**config.mk**
```make
export PLATFORM = asap7
export DESIGN_NAME = multi_debouncer
export DESIGN_NICKNAME = d
export VERILOG_FILES = /design/src/rtl/multi_debouncer.sv
export SDC_FILE = /design/constraint.sdc
export NUM_CORES = 1
export LEC_CHECK = 0
export BUFFER_PORTS_ARGS = -buffer_cell BUFx2_ASAP7_75t_R
export CAP_MARGIN = 30
export CORE_MARGIN = 1
export CORE_UTILIZATION = 60
export CORNER = TC
export CTS_BUF_LIST = BUFx4_ASAP7_75t_R
export CTS_CLUSTER_SIZE = 16
export DETAILED_ROUTE_END_ITERATION = 6
export HOLD_SLACK_MARGIN = 12.0
export PLACE_DENSITY = 0.8
export SYNTH_ARGS = -nofsm -noshare
export SYNTH_HDL_FRONTEND = slang
export SYNTH_SLANG_ARGS = --single-unit
```
**constraint.sdc**
```tcl
# times in ps, capacitances in fF
create_clock -name clk -period 400 [get_ports clk]
set_input_delay 20 -clock clk [delete_from_list [all_inputs] [get_ports clk]]
set_output_delay 20 -clock clk [all_outputs]
set_load 10 [all_outputs]
```
**src/rtl/multi_debouncer.sv**
```systemverilog
// N-channel push-button debouncer: 2-flop synchronizer, per-channel qualify FSM, level + press/release strobes.
// Optional long-press strobe (hold_p) is built when MULTI_DEBOUNCER_HOLD_EN is defined.
module multi_debouncer #(
  parameter int unsigned CHANNELS    = 4,
  parameter int unsigned DB_CYCLES   = 1000,
  parameter int unsigned HOLD_CYCLES = 50000
) (
  input  logic                clk,
  input  logic                rst_l,
  input  logic [CHANNELS-1:0] btn,
  output logic [CHANNELS-1:0] btn_db,
  output logic [CHANNELS-1:0] press_p,
  output logic [CHANNELS-1:0] release_p,
  output logic [CHANNELS-1:0] hold_p,
  output logic                any_press
);

  localparam int unsigned MAX_CYC = (DB_CYCLES > HOLD_CYCLES) ? DB_CYCLES : HOLD_CYCLES;
  localparam int unsigned CW      = $clog2(MAX_CYC + 1);
  localparam logic [CW-1:0] DB_LAST = CW'(DB_CYCLES - 1);

  typedef enum logic [1:0] {LOW, RISE_CHK, HIGH, FALL_CHK} state_t;

  logic [CHANNELS-1:0] s1, s2;
  logic [CHANNELS-1:0] press_n;

  always_ff @(posedge clk or negedge rst_l) begin
    if (!rst_l) begin
      s1        <= '0;
      s2        <= '0;
      any_press <= 1'b0;
    end else begin
      s1        <= btn;
      s2        <= s1;
      any_press <= |press_n;
    end
  end

  for (genvar i = 0; i < CHANNELS; i++) begin : g_ch
    state_t        state, state_n;
    logic [CW-1:0] cnt, cnt_n;
    logic          db_q, db_n;
    logic          press_q, press_c;
    logic          rel_q, rel_c;

    always_comb begin
      state_n = state;
      cnt_n   = '0;
      db_n    = db_q;
      press_c = 1'b0;
      rel_c   = 1'b0;
      case (state)
        LOW: begin
          db_n = 1'b0;
          if (s2[i]) state_n = RISE_CHK;
        end
        RISE_CHK: begin
          if (!s2[i]) begin
            state_n = LOW;
          end else if (cnt == DB_LAST) begin
            state_n = HIGH;
            db_n    = 1'b1;
            press_c = 1'b1;
          end else begin
            cnt_n = cnt + 1'b1;
          end
        end
        HIGH: begin
          db_n = 1'b1;
          if (!s2[i]) state_n = FALL_CHK;
        end
        FALL_CHK: begin
          if (s2[i]) begin
            state_n = HIGH;
          end else if (cnt == DB_LAST) begin
            state_n = LOW;
            db_n    = 1'b0;
            rel_c   = 1'b1;
          end else begin
            cnt_n = cnt + 1'b1;
          end
        end
        default: begin
          state_n = LOW;
          db_n    = 1'b0;
        end
      endcase
    end

    always_ff @(posedge clk or negedge rst_l) begin
      if (!rst_l) begin
        state   <= LOW;
        cnt     <= '0;
        db_q    <= 1'b0;
        press_q <= 1'b0;
        rel_q   <= 1'b0;
      end else begin
        state   <= state_n;
        cnt     <= cnt_n;
        db_q    <= db_n;
        press_q <= press_c;
        rel_q   <= rel_c;
      end
    end

    assign press_n[i]   = press_c;
    assign btn_db[i]    = db_q;
    assign press_p[i]   = press_q;
    assign release_p[i] = rel_q;

`ifdef MULTI_DEBOUNCER_HOLD_EN
    localparam logic [CW-1:0] HOLD_LAST = CW'(HOLD_CYCLES - 1);
    localparam logic [CW-1:0] HOLD_SAT  = CW'(HOLD_CYCLES);

    logic [CW-1:0] hcnt, hcnt_n;
    logic          hold_q, hold_c;

    // Only a fresh press (RISE_CHK->HIGH) restarts the count, so a rejected
    // release glitch does not produce a second hold pulse. Counting to HOLD_SAT
    // (one past the threshold) makes the pulse fire exactly once; a confirmed
    // release on the threshold cycle wins over hold.
    always_comb begin
      hcnt_n = hcnt;
      hold_c = 1'b0;
      if (state == RISE_CHK && state_n == HIGH) begin
        hcnt_n = '0;
      end else if (state_n == LOW) begin
        hcnt_n = '0;
      end else if (state == HIGH || state == FALL_CHK) begin
        if (hcnt < HOLD_SAT) begin
          hcnt_n = hcnt + 1'b1;
          hold_c = (hcnt == HOLD_LAST);
        end
      end
    end

    always_ff @(posedge clk or negedge rst_l) begin
      if (!rst_l) begin
        hcnt   <= '0;
        hold_q <= 1'b0;
      end else begin
        hcnt   <= hcnt_n;
        hold_q <= hold_c;
      end
    end

    assign hold_p[i] = hold_q;
`else
    assign hold_p[i] = 1'b0;
`endif
  end

endmodule

```
# [Yosys cells after proc, flatten, opt, wreduce, memory -nomap -nowiden]
# Index checks and enable logic that the tools add are counted.
# Widths: inputs -> output; s select.
[word_totals] output_inout_bits=17 reg_bits=93 input_bits=6 word_cells=172
[op_classes] reduce_logical=13 eq_ne=48 add_sub_neg=4 n_mux=84
[op_table] operator="$mux 16" n=12
[op_table] operator="$pmux 16 s2" n=4
[op_table] operator="$add 16x1->16 const B" n=4
[op_table] operator="$eq 16x10->1 const B" n=4
[op_table] operator="$mux 2" n=24
[op_table] operator="$ne 2x2->1 const B" n=24
[op_table] operator="$mux 1" n=36
[op_table] operator="$pmux 2 s4" n=4
[op_table] operator="$reduce_and 4->1" n=8
[op_table] operator="$ne 3x3->1 const B" n=8
[op_table] operator="$eq 2x2->1 const B" n=8
[op_table] operator="$pmux 1 s4" n=4
[op_table] operator="$eq 2x1->1 const B" n=4
[op_table] operator="$logic_not 2->1" n=4
[op_table] operator="$reduce_or 4->1" n=1

# [Logic depth before layout (Yosys ltp)]
# Gate-level depths: netlist of the first run.
[depth] word_depth=5 ltp_mapped=7 depth_no_buf=4

# [Worst setup path after synthesis of the first run]
# Ideal clock, no wire load.
[synth_path] kind="register to register" startpoint="register g_ch[3].cnt[0]" endpoint="register g_ch[3].cnt[12]" synth_period_minus_slack_ps=286.2 path_slack_ps=113.8 setup_ps=18.8 t_arrival_ps=267.5 t_required_ps=381.2 path_stages_with_launch=6 path_buffers=1 cell_sequence="DFFASRHQNx1 -> OR5x1 -> BUFx2 -> OR5x1 -> XOR2x2 -> AND2x2"
[synth_between] elab_chain_len=4 elab_cells_between_ends=6 cone_classes="add/sub: 1; eq/ne: 1; mux: 4"
[synth_rtl] item="from (decl)" line="41" text="logic [CW-1:0] cnt, cnt_n;"
[synth_rtl] item="from (signal assigned)" line="99" text="cnt <= cnt_n;"
[synth_rtl] item="$add 16x1->16 or $eq 16x10->1 (tied branches)"
[synth_rtl] item="$mux 16 (*)" line="60, 75"
[synth_rtl] item="$mux 16 (on tied branches)" line="73, 58"
[synth_rtl] item="$pmux 16 s2 (*)" line="52" text="case (state)"
[synth_rtl] item="named net g_ch[3].cnt_n[12]" line="41"
# The timed path passes the listed nets; every way through them passes the cells marked *.
# A chain may end at the register's enable or synchronous reset.

# [Final worst setup path of the first run]
[layout_path] startpoint="register g_ch[1].cnt[0]" endpoint="register g_ch[1].cnt[12]"
[layout_between] elab_chain_len=4 elab_cells_between_ends=6 cone_classes="add/sub: 1; eq/ne: 1; mux: 4"
[layout_rtl] item="from (decl)" line="41"
[layout_rtl] item="from (signal assigned)" line="99"
[layout_rtl] item="$add 16x1->16 or $eq 16x10->1 (tied branches)"
[layout_rtl] item="$mux 16 (*)" line="60, 75"
[layout_rtl] item="$mux 16 (on tied branches)" line="73, 58"
[layout_rtl] item="$pmux 16 s2 (*)" line="52"
[layout_rtl] item="named net g_ch[1].cnt_n[12]" line="41"
# Marked as above.

==> results of run 1 <==
==> layer usage <==
metal,vias to the layer above,track usage (%)
M1,1668,-
M2,2390,18.47
M3,224,16.94
M4,33,1.448
M5,0,2.839
M6,0,0
M7,-,0
==> critical path, cell delays in order, from the launching register on <==
cell	delay, ps
DFFASRHQNx1	79
OR5x1	81
OR4x1	64
XOR2x2	42
AND2x2	19
==> layout make-up <==
cell class                      instances  share of cell area, %
Clock buffer                           11                  1.454
Clock inverter                          5                 0.4533
Inverter                               40                  2.266
Multi-Input combinational cell        279                  36.77
Sequential cell                        93                  45.67
Tap cell                               78                  2.946
Tie cell                               97                  5.496
Timing Repair Buffer                   42                  4.948
==> cell usage after synthesis <==
cell type and instances:
AND2x2 22, AND3x1 57, AND4x1 8, AND5x1 3, AO21x1 3, AO31x2 1
AOI211x1 2, AOI21x1 3, BUFx2 31, BUFx3 3, BUFx6f 1, DFFASRHQNx1 93
INVx1 40, NAND2x1 39, NAND3x1 4, NOR2x1 10, NOR3x1 2, OA211x2 11
OA21x2 6, OAI21x1 18, OR2x2 9, OR3x1 27, OR4x1 19, OR4x2 2
OR5x1 17, TIEHIx1 1, TIELOx1 1, XNOR2x2 5, XOR2x2 11
==> registers in the layout, summed over array words and instances, names as in the netlist <==
register      flops
any_press         1
g_ch.cnt         64
g_ch.db_q         4
g_ch.press_q      4
g_ch.rel_q        4
g_ch.state        8
s1                4
s2                4
==> logic make-up after synthesis <==
| kind of cell | Yosys count |
|---|---|
| compound gates | 44 |
| xor+xnor | 16 |
| buf+inv | 75 |
| flops | 93 |
| other cells | 2 |
| simple gates | 219 |
==> repair_timing <==
item | 4_1_cts | 5_1_grt
endpoints found under the hold margin | 93 | 0
resized for setup | 0 | 0
hold buffers | 21 | 0
setup buffers | 0 | 0
==> per-stage QoR <==
| step | utilization (%) | cells | hold WS, ps | worst slack [ps] |
|---|---|---|---|---|
| 2_1_floorplan | - | 544 | -1.163 | 113.8 |
| 3_3_place_gp | 65.79 | 606 | 25.36 | 107.6 |
| 3_5_place_dp | 66.58 | 608 | 17.18 | 103.1 |
| 4_1_cts | 69.27 | 645 | 18.65 | 96.88 |
| 5_1_grt | 69.27 | 645 | 17.13 | 88.62 |
| 6_report | 69.27 | 645 | 20.33 | 95.81 |
==> how the worst max path moves through the flow <==
stage / cells after the start / slack (ps) / end / start
floorplan: 5 / 114 / g_ch[3].cnt[12] / g_ch[3].cnt[0]
global placement: 4 / 108 / g_ch[1].cnt[12] / g_ch[1].cnt[0]
detailed placement: 4 / 103 / g_ch[1].cnt[12] / g_ch[1].cnt[0]
CTS: 4 / 97 / g_ch[1].cnt[12] / g_ch[1].cnt[0]
global route: 4 / 89 / g_ch[1].cnt[12] / g_ch[1].cnt[0]
finish: 4 / 96 / g_ch[1].cnt[12] / g_ch[1].cnt[0]
==> power by group <==
| group | internal [mW] | total [mW] | switching, mW |
|---|---|---|---|
| logic | 0.0140 | 0.0398 | 0.0258 |
| registers | 0.163 | 0.168 | 0.00451 |
| clock network | 0.0537 | 0.142 | 0.0884 |
| total | 0.231 | 0.350 | 0.119 |
==> results_dict.tcl, run 1 <==
set metrics [dict create \
    status "complete, no violations" \
    grt_pass1_wl_um 1764 \
    rsz0062_at_grt "false" \
    finalCriticalPeriod_ps 304.2 \
    critPathMaxFanout 10 \
    rows 39 \
    ys_seq_elements 93 \
    skew_ps 4.720 \
    gp_congestion 0.5601 \
    start_util_pct 61.15 \
    synth_compound_area_share_pct 7.617 \
    seqCellArea_um2 35.25 \
    ant_nets 0 \
    fin_area_um2 77.20 \
    drive_gt1_share_pct 22.05 \
    die_h_um 12.66 \
    post-route-period-util_pct 76.05 \
    wl_m3_um 554 \
    ff2ff_path_depth 4 \
    ir_drop_mv 2.336 \
    setup_viol 0 \
    final_nets 568 \
    place_area_um2 74.20 \
    synth_comb_area_leader "simple AND/OR/NAND/NOR gates" \
    via_per_inst 6.690 \
    top_layer_used "M5" \
    multi_input_area_um2 28.39 \
    clk_pin_slew_ps 26 \
    clock-sinks 93 \
    core-area_um2 111.5 \
    layout_common_cells "93 x DFFASRHQNx1, 93 x TIEHIx1, 57 x AND3x1" \
    drc_errors 0 \
    dr.pass1.iters 4 \
    ff2ff_setup_slack_ps 96 \
    grt_pass1_vias 4042 \
    cts_root_buf "BUFx4" \
    avgSynthCellArea_um2 0.1518 \
    cp-start-kind "flip-flop" \
    diodes 0 \
    min_from "btn[1]" \
    crit_required_ps 447 \
    cp-end-kind "flip-flop" \
    drt_iter0_markers 116 \
    drt-wirelength-per-cell_um 1.598 \
    p_per_area_nw_per_um2 4533 \
    r2r-end "g_ch[1].cnt[12]" \
    die_area_um2 160.2 \
    timing.final.hold_violations 0 \
    synthToLayoutAreaGrowth_pct 13.29 \
    yosysTopAreaCell "DFFASRHQNx1" \
    hold_end "s1[1]" \
    synth_top_area_share_pct 51.73 \
    leakage_nw 49.47 \
    synth_area_um2 68.15 \
    worst_pin_slew_ps 82.02 \
    vias 4315 \
    slew_headroom_pct 74.37 \
    h-tree-depth 3 \
    power_mw 0.3499 \
    route.m4.wl_um 72 \
    drv_cap 0 \
    cts_buffer_depth 2 \
    fill_cells 529 \
    yosysSeqAreaShare_pct 51.73 \
    worstHoldPathType "in2reg" \
    die-width_um 12.66 \
    grtUsageTotal_pct 8.082 \
    cp_data_arrival_time_ps 351 \
    insertion_delay_ps 65 \
    dp_hpwl_um 753.7 \
    slew_violations 0 \
    synthAdderAreaFrac_pct 0 \
    grt_start_max_net_pins 46 \
    ys_warn_count 1 \
    grt_overflow_total 0 \
    r2r-start "g_ch[1].cnt[0]" \
    wl_um 1031 \
    synthXorXnorAreaFrac_pct 3.766 \
    synthSimpleGateAreaFrac_pct 30.27 \
    cts_tree "done" \
    path_class "reg2reg" \
    yosys-top-cells-area "DFFASRHQNx1 52%, AND3x1 7.3%, NAND2x1 5.0%" \
    wl_m2_um 374 \
    setup_tns_ps 0 \
    io_pins 23 \
    fmax_mhz 3287 \
    synth_cells 449 \
    cts-buffers-inserted 9 \
    io_buffers 18 \
    hold_path_depth 5 \
    yosysUniqueCellTypes 29 \
]
Note: power is estimated with default switching activity, not from simulation.
==> inputs of run 2 (changes only) <==
--- a/config.mk
+++ b/config.mk
@@ -5,10 +5,11 @@
 export SDC_FILE = /design/constraint.sdc
 export NUM_CORES = 1
 export LEC_CHECK = 0
+export ABC_AREA = 1
 export BUFFER_PORTS_ARGS = -buffer_cell BUFx2_ASAP7_75t_R
 export CAP_MARGIN = 30
 export CORE_MARGIN = 1
-export CORE_UTILIZATION = 60
+export CORE_UTILIZATION = 57
 export CORNER = TC
 export CTS_BUF_LIST = BUFx4_ASAP7_75t_R
 export CTS_CLUSTER_SIZE = 16
==> constraint.sdc (replaced) <==
# times in ps, capacitances in fF
create_clock -name clk -period 250 [get_ports clk]
set_input_delay 12.5 -clock clk [delete_from_list [all_inputs] [get_ports clk]]
set_output_delay 12.5 -clock clk [all_outputs]
set_load 10 [all_outputs]
==> run 2 against run 1 <==
The run now ends with setup timing unresolved. Count of clock-buffer cells in the layout is 2 lower. Critical path type unchanged. Critical endpoint is now g_ch[2].cnt[15]. Sequential power is 58% higher. Final cell count is 25% higher. Via count is 9.1% higher. First-iteration DRC count is 28% lower. Die area is 13% higher. Sequential share of layout area is 7.3 points lower. Area after synthesis is 9.2% higher. Hold slack better by 1.6 ps.
==> results_dict.tcl, run 2 <==
set metrics [dict create \
    critPathMaxFanout 3 \
    ys_warn_count 1 \
    power_frac_comb_pct 13.0 \
    worstHoldPathType "in2async" \
    largest_reg_flops 64 \
    io_pins 23 \
    layout_common_cells "93 x DFFASRHQNx1, 93 x TIEHIx1, 86 x INVx1" \
    gp_congestion 0.5754 \
    insertion_delay_ps 66 \
    cp_data_arrival_time_ps 300 \
    die_h_um 13.43 \
    synth_area_um2 74.42 \
    start_util_pct 57.59 \
    rsz0062_at_grt "true" \
    dp_cells 753 \
    synth_common_cells "93 x DFFASRHQNx1, 90 x INVx1, 61 x NOR2x1" \
    fmax_mhz 3976 \
    grt_pass1_wl_um 1946 \
    core-area_um2 129.2 \
    grtUsageTotal_pct 8.240 \
    setup_viol 1 \
    io_buffers 18 \
    fill_cells 648 \
    intPower_mw 0.3608 \
    synth_top_area_share_pct 47.37 \
    ant_nets 0 \
    ir_drop_mv 3.209 \
    drv_cap 0 \
    via_per_inst 5.818 \
    violations "setup timing" \
    leakage_nw 70.60 \
    slew_violations 0 \
    grt_pass1_vias 4574 \
    p_per_area_nw_per_um2 6142 \
    dp_hpwl_um 870.1 \
    die-width_um 13.43 \
    async_reset_ff_share_pct 100.0 \
    worst_pin_slew_ps 146.7 \
    wl_um 1176 \
    vias 4707 \
    crit_path_max_incr_delay_ps 69 \
    yosysSeqAreaShare_pct 47.37 \
    p_clk_share_pct 40.1 \
    worst-path-buf-inv 1 \
    diodes 0 \
    p_switching_mw 0.2041 \
    cts_root_buf "BUFx4" \
    synthToLayoutAreaGrowth_pct 23.61 \
    crit_chain "BUFx3, NOR2x1, AND3x1, AND3x1, NAND2x1, AND2x2, NOR2x1" \
    cts_buffer_depth 2 \
    die_area_um2 180.3 \
    power_frac_seq_pct 46.9 \
    skew_ps 4.754 \
    synth_cells 518 \
    final_cells 809 \
    timing.final.hold_violations 0 \
    post-route-period-util_pct 100.6 \
    clock-sinks 93 \
    cp-end-kind "flip-flop" \
    yosysUniqueCellTypes 33 \
    yosys-top-cells-area "DFFASRHQNx1 47%, NOR2x1 7.2%, NAND2x1 6.5%" \
    grt_start_max_net_pins 35 \
    synth_top_flop_cell "DFFASRHQNx1" \
    rows 42 \
    status "finished with violations" \
    yosysTopAreaCell "DFFASRHQNx1" \
    grt_overflow_total 0 \
    crit_required_ps 299 \
    finalCriticalPeriod_ps 251.5 \
    timing.final.ws_setup_ps -1.510 \
    cts-buffers-inserted 9 \
    slew_headroom_pct 54.16 \
    avgSynthCellArea_um2 0.1437 \
    cts_tree "done" \
    path_class "reg2reg" \
    crit_slowest_cell "DFFASRHQNx1" \
    synth_most_common_cell "DFFASRHQNx1" \
    drive_gt1_share_pct 33.10 \
    h-tree-depth 3 \
    final_nets 726 \
    hold_slack_ps 21.90 \
    cp-start-kind "flip-flop" \
    critical-path-top-delay-family "simple AND/OR/NAND/NOR gates" \
    clk_pin_slew_ps 29 \
    dp_slack_ps -1.009 \
    power_mw 0.5649 \
    dr.pass1.iters 4 \
    drt_iter0_markers 83 \
    drt-wirelength-per-cell_um 1.454 \
    drc_errors 0 \
    sw_frac_of_total_pct 36.13 \
    cp-startpoint "g_ch[2].cnt[12]" \
    r2r-start "g_ch[2].cnt[12]" \
    ys_seq_elements 93 \
    reg.largest.list "g_ch.cnt x64, g_ch.state x8" \
    regMostFlops "g_ch.cnt" \
]
[run 2: cell count changes after synthesis, moves of 8 or more]
cell / before / now
OR3x1: 27 / 3
NOR2x1: 10 / 61
OR5x1: 17 / 0
NAND2x1: 39 / 55
AND3x1: 57 / 28
NOR3x1: 2 / 19
INVx1: 40 / 90
OA211x2: 11 / 2
BUFx2: 31 / 19
AOI21x1: 3 / 14
OR4x1: 19 / 3
AND3x4: 0 / 8
AO21x1: 3 / 11
AND2x2: 22 / 33
[run 2: path summary, 6_finish.rpt]
check | endpoint | slack, ps | depth (start not counted)
worst min register to register | s2[0] | 45 | 1
max in group asynchronous | g_ch[1].cnt[15] | 160 | 6
worst max-delay path | g_ch[2].cnt[15] | -2 | 7
worst min-delay path | g_ch[3].cnt[13] | 22 | 6
worst max register to register | g_ch[2].cnt[15] | -2 | 7
min in group clk | s1[1] | 28 | 6
[run 2: metal layers]
layer / track usage, % / vias up / routed length, um
M7: 0 / - / 0
M2: 18.26 / 2603 / 437
M1: - / 1886 / -
M4: 2.130 / 23 / 87
M6: 0 / 0 / 0
M3: 17.30 / 195 / 625
M5: 2.599 / 0 / 25
[run 2: repair_timing]
action,in CTS,in global routing
setup buffers,3,11
gates cloned,0,0
gates resized for setup,0,18
endpoints found under the hold margin,35,0
hold buffers,26,0
pin swaps,0,18
endpoints found under the setup margin,2,37
[run 2: cells by family (layout without fill, tap and decap cells)]
| kind of cell | after synthesis | in the layout | synth area share (%) |
|---|---|---|---|
| flops | 93 | 93 | 47.37 |
| xor+xnor | 14 | 14 | 3.017 |
| simple gates | 243 | 243 | 34.11 |
| compound gates | 51 | 51 | 7.406 |
| other cells | 2 | 97 | 0.1176 |
| buf+inv | 115 | 227 | 7.974 |
[run 2: stage by stage]
stage,setup TNS (ps),cell area [um^2],utilization (%)
2_1_floorplan,-186.1,78.85,-
3_3_place_gp,0,86.58,67.01
3_5_place_dp,-1.009,86.58,67.01
4_1_cts,0,90.15,69.77
5_1_grt,-59.67,91.99,71.19
6_report,-1.510,91.99,71.19
[run 2: final cells by class]
class | count | area [um^2] | area share, %
multi-input combinational | 308 | 34.09 | 37.06
clock buffer | 9 | 0.9185 | 0.9986
tap | 84 | 2.449 | 2.663
sequential | 93 | 35.25 | 38.33
clock inverter | 7 | 0.4957 | 0.5389
inverter | 92 | 4.112 | 4.470
timing repair buffer | 119 | 10.42 | 11.33
tie | 97 | 4.243 | 4.612
[run 2: worst min-delay path, cell delays in order]
cell,delay (ps)
BUFx2,13
BUFx2,16
BUFx2,16
BUFx2,16
BUFx3,19
BUFx6f,30
[run 2: power by group through the flow]
stage	clock network [mW]	registers (mW)	logic, mW
2_1_floorplan	0	0.273	0.0462
3_3_place_gp	0	0.273	0.0629
3_5_place_dp	0	0.274	0.0634
4_1_cts	0.228	0.265	0.0708
5_1_grt	0.243	0.265	0.0776
6_report	0.227	0.265	0.0732
==> inputs of run 3 (changes only) <==
--- a/config.mk
+++ b/config.mk
@@ -9,13 +9,12 @@
 export BUFFER_PORTS_ARGS = -buffer_cell BUFx2_ASAP7_75t_R
 export CAP_MARGIN = 30
 export CORE_MARGIN = 1
-export CORE_UTILIZATION = 57
+export CORE_UTILIZATION = 30
 export CORNER = TC
 export CTS_BUF_LIST = BUFx4_ASAP7_75t_R
 export CTS_CLUSTER_SIZE = 16
 export DETAILED_ROUTE_END_ITERATION = 6
 export HOLD_SLACK_MARGIN = 12.0
-export PLACE_DENSITY = 0.8
 export SYNTH_ARGS = -nofsm -noshare
 export SYNTH_HDL_FRONTEND = slang
 export SYNTH_SLANG_ARGS = --single-unit
==> run 3 against run 2 <==
The flow still finishes with violations (setup timing). Cell area grew 1.3%. Global-route usage fell by 3.7 points. Final cell count rose by 4.4%. Worst setup slack improved by 0.62 ps. Flip-flop and latch count stayed put. Sequential share of layout area decreased by 0.47 points. Sequential power about the same. Register-to-register slack about the same. Fmax up 0.25%. Critical path type unchanged.
==> results_dict.tcl, run 3 (synthesis gave the netlist of run 2 again) <==
set metrics [dict create \
    dr.pass1.iters 3 \
    skew_ps 5.137 \
    worst-path-buf-inv 2 \
    core-area_um2 246.1 \
    ir_drop_mv 1.859 \
    final_nets 730 \
    ant_nets 0 \
    cp-start-kind "flip-flop" \
    post-route-period-util_pct 100.4 \
    clock-sinks 93 \
    fmax_mhz 3986 \
    cts_tree "done" \
    cts-buffers-inserted 9 \
    dp_hpwl_um 821.3 \
    via_per_inst 5.472 \
    path_class "reg2reg" \
    final_core_util_pct 37.85 \
    slew_headroom_pct 67.58 \
    synthToLayoutAreaGrowth_pct 25.16 \
    finalCriticalPeriod_ps 250.9 \
    drive_gt1_share_pct 33.33 \
    timing.final.ws_setup_ps -0.8934 \
    crit_required_ps 300 \
    die_h_um 17.75 \
    r2r-end "g_ch[1].db_q" \
    wl_um 1127 \
    io_pins 23 \
    timing.final.hold_violations 0 \
    h-tree-depth 3 \
    grtUsageTotal_pct 4.553 \
    layout_common_cells "93 x DFFASRHQNx1, 93 x TIEHIx1, 84 x INVx1" \
    fill_cells 1252 \
    crit_slowest_cell "DFFASRHQNx1" \
    drt_iter0_markers 90 \
    io_buffers 18 \
    grt_pass1_vias 4314 \
    slew_violations 0 \
    crit_top_cell "NOR2x2" \
    drt-wirelength-per-cell_um 1.334 \
    cts_root_buf "BUFx4" \
    gp_congestion 0.5420 \
    critPathMaxFanout 5 \
    grt_pass1_wl_um 1914 \
    cp_data_arrival_time_ps 301 \
    die_area_um2 315.0 \
    insertion_delay_ps 67 \
    violations "setup timing" \
    r2r-start "g_ch[1].cnt[1]" \
    grt_overflow_total 0 \
    clk_pin_slew_ps 30 \
    critical-path-top-delay-family "simple AND/OR/NAND/NOR gates" \
    drv_cap 0 \
    ff2ff_setup_slack_ps -0.9 \
    largest_reg_flops 64 \
    ff2ff_path_depth 8 \
    start_util_pct 30.24 \
    crit_path_max_incr_delay_ps 73 \
    status "finished with violations" \
    p_per_area_nw_per_um2 6241 \
    reg.largest.list "g_ch.cnt x64, g_ch.state x8" \
    worstHoldPathType "in2async" \
    drc_errors 0 \
    crit_chain "NOR2x2, NAND2x2, NOR2x2, NAND3x2, INVx2, BUFx3, NAND2x1, AO21x1" \
    diodes 0 \
    regMostFlops "g_ch.cnt" \
    dp_slack_ps -7.083 \
    worst_pin_slew_ps 103.7 \
    rsz0062_at_grt "true" \
    cp-end-kind "flip-flop" \
    setup_viol 1 \
    vias 4624 \
    grt_start_max_net_pins 46 \
    rows 58 \
    cts_buffer_depth 2 \
    die-width_um 17.75 \
    leakage_nw 71.09 \
]
[run 3: power breakdown]
part | internal (mW) | total, mW | switching (mW)
Clock | 0.0796 | 0.245 | 0.165
Combinational | 0.0245 | 0.0724 | 0.0478
Sequential | 0.260 | 0.264 | 0.00416
[run 3: worst max path at each step]
stage | startpoint | to | slack [ps] | depth (start not counted)
global route | g_ch[1].cnt[1] | g_ch[1].db_q | -8 | 8
CTS | g_ch[1].cnt[1] | g_ch[1].db_q | -2 | 8
finish | g_ch[1].cnt[1] | g_ch[1].db_q | -0.9 | 8
floorplan | g_ch[2].cnt[11] | g_ch[2].cnt[2] | -19 | 7
global placement | g_ch[1].cnt[0] | g_ch[1].cnt[7] | -4 | 7
detailed placement | g_ch[1].cnt[0] | g_ch[1].cnt[10] | -7 | 7
[run 3: routing by layer]
| layer | vias up | global-route usage (%) | wire length (um) | share of wire (%) |
|---|---|---|---|---|
| M4 | 25 | 0.9321 | 42 | 3.7 |
| M2 | 2610 | 10.85 | 492 | 44 |
| M7 | - | 0 | 0 | 0 |
| M6 | 0 | 0 | 0 | 0 |
| M3 | 94 | 8.944 | 564 | 50 |
| M1 | 1895 | - | - | - |
| M5 | 0 | 1.610 | 28 | 2.5 |
[run 3: repair_timing]
item | in CTS | in global routing
setup buffers | 3 | 9
gates resized for setup | 4 | 11
endpoints found under the hold margin | 97 | 0
hold buffers | 25 | 0
endpoints found under the setup margin | 20 | 55
gates cloned | 1 | 0
pin swaps | 5 | 10
[run 3: area by class of cell]
class	count	area (um^2)	area share, %
inverter	92	4.141	4.446
clock buffer	9	0.9185	0.9862
clock inverter	7	0.6269	0.6731
multi-input combinational	309	34.04	36.55
tie	97	4.243	4.555
timing repair buffer	122	10.53	11.30
sequential	93	35.25	37.85
tap	116	3.383	3.632
[run 3: through the flow]
step	area, um^2	hold slack, ps	TNS (ps)	power [mW]	std cells
after floorplan	78.85	-8.663	-186.1	0.3196	613
after global placement	87.92	18.06	-11.81	0.3362	791
after detailed placement	87.92	17.99	-25.43	0.3364	791
after CTS	91.78	14.19	-4.411	0.5872	836
after global routing	93.14	14.35	-78.61	0.6055	845
final	93.14	15.44	-0.8934	0.5812	845
[run 3: worst reg2reg max path: stages (launching register included)]
cell,delay [ps]
DFFASRHQNx1,73
NOR2x2,27
NAND2x2,22
NOR2x2,16
NAND3x2,28
INVx2,17
BUFx3,23
NAND2x1,10
AO21x1,20
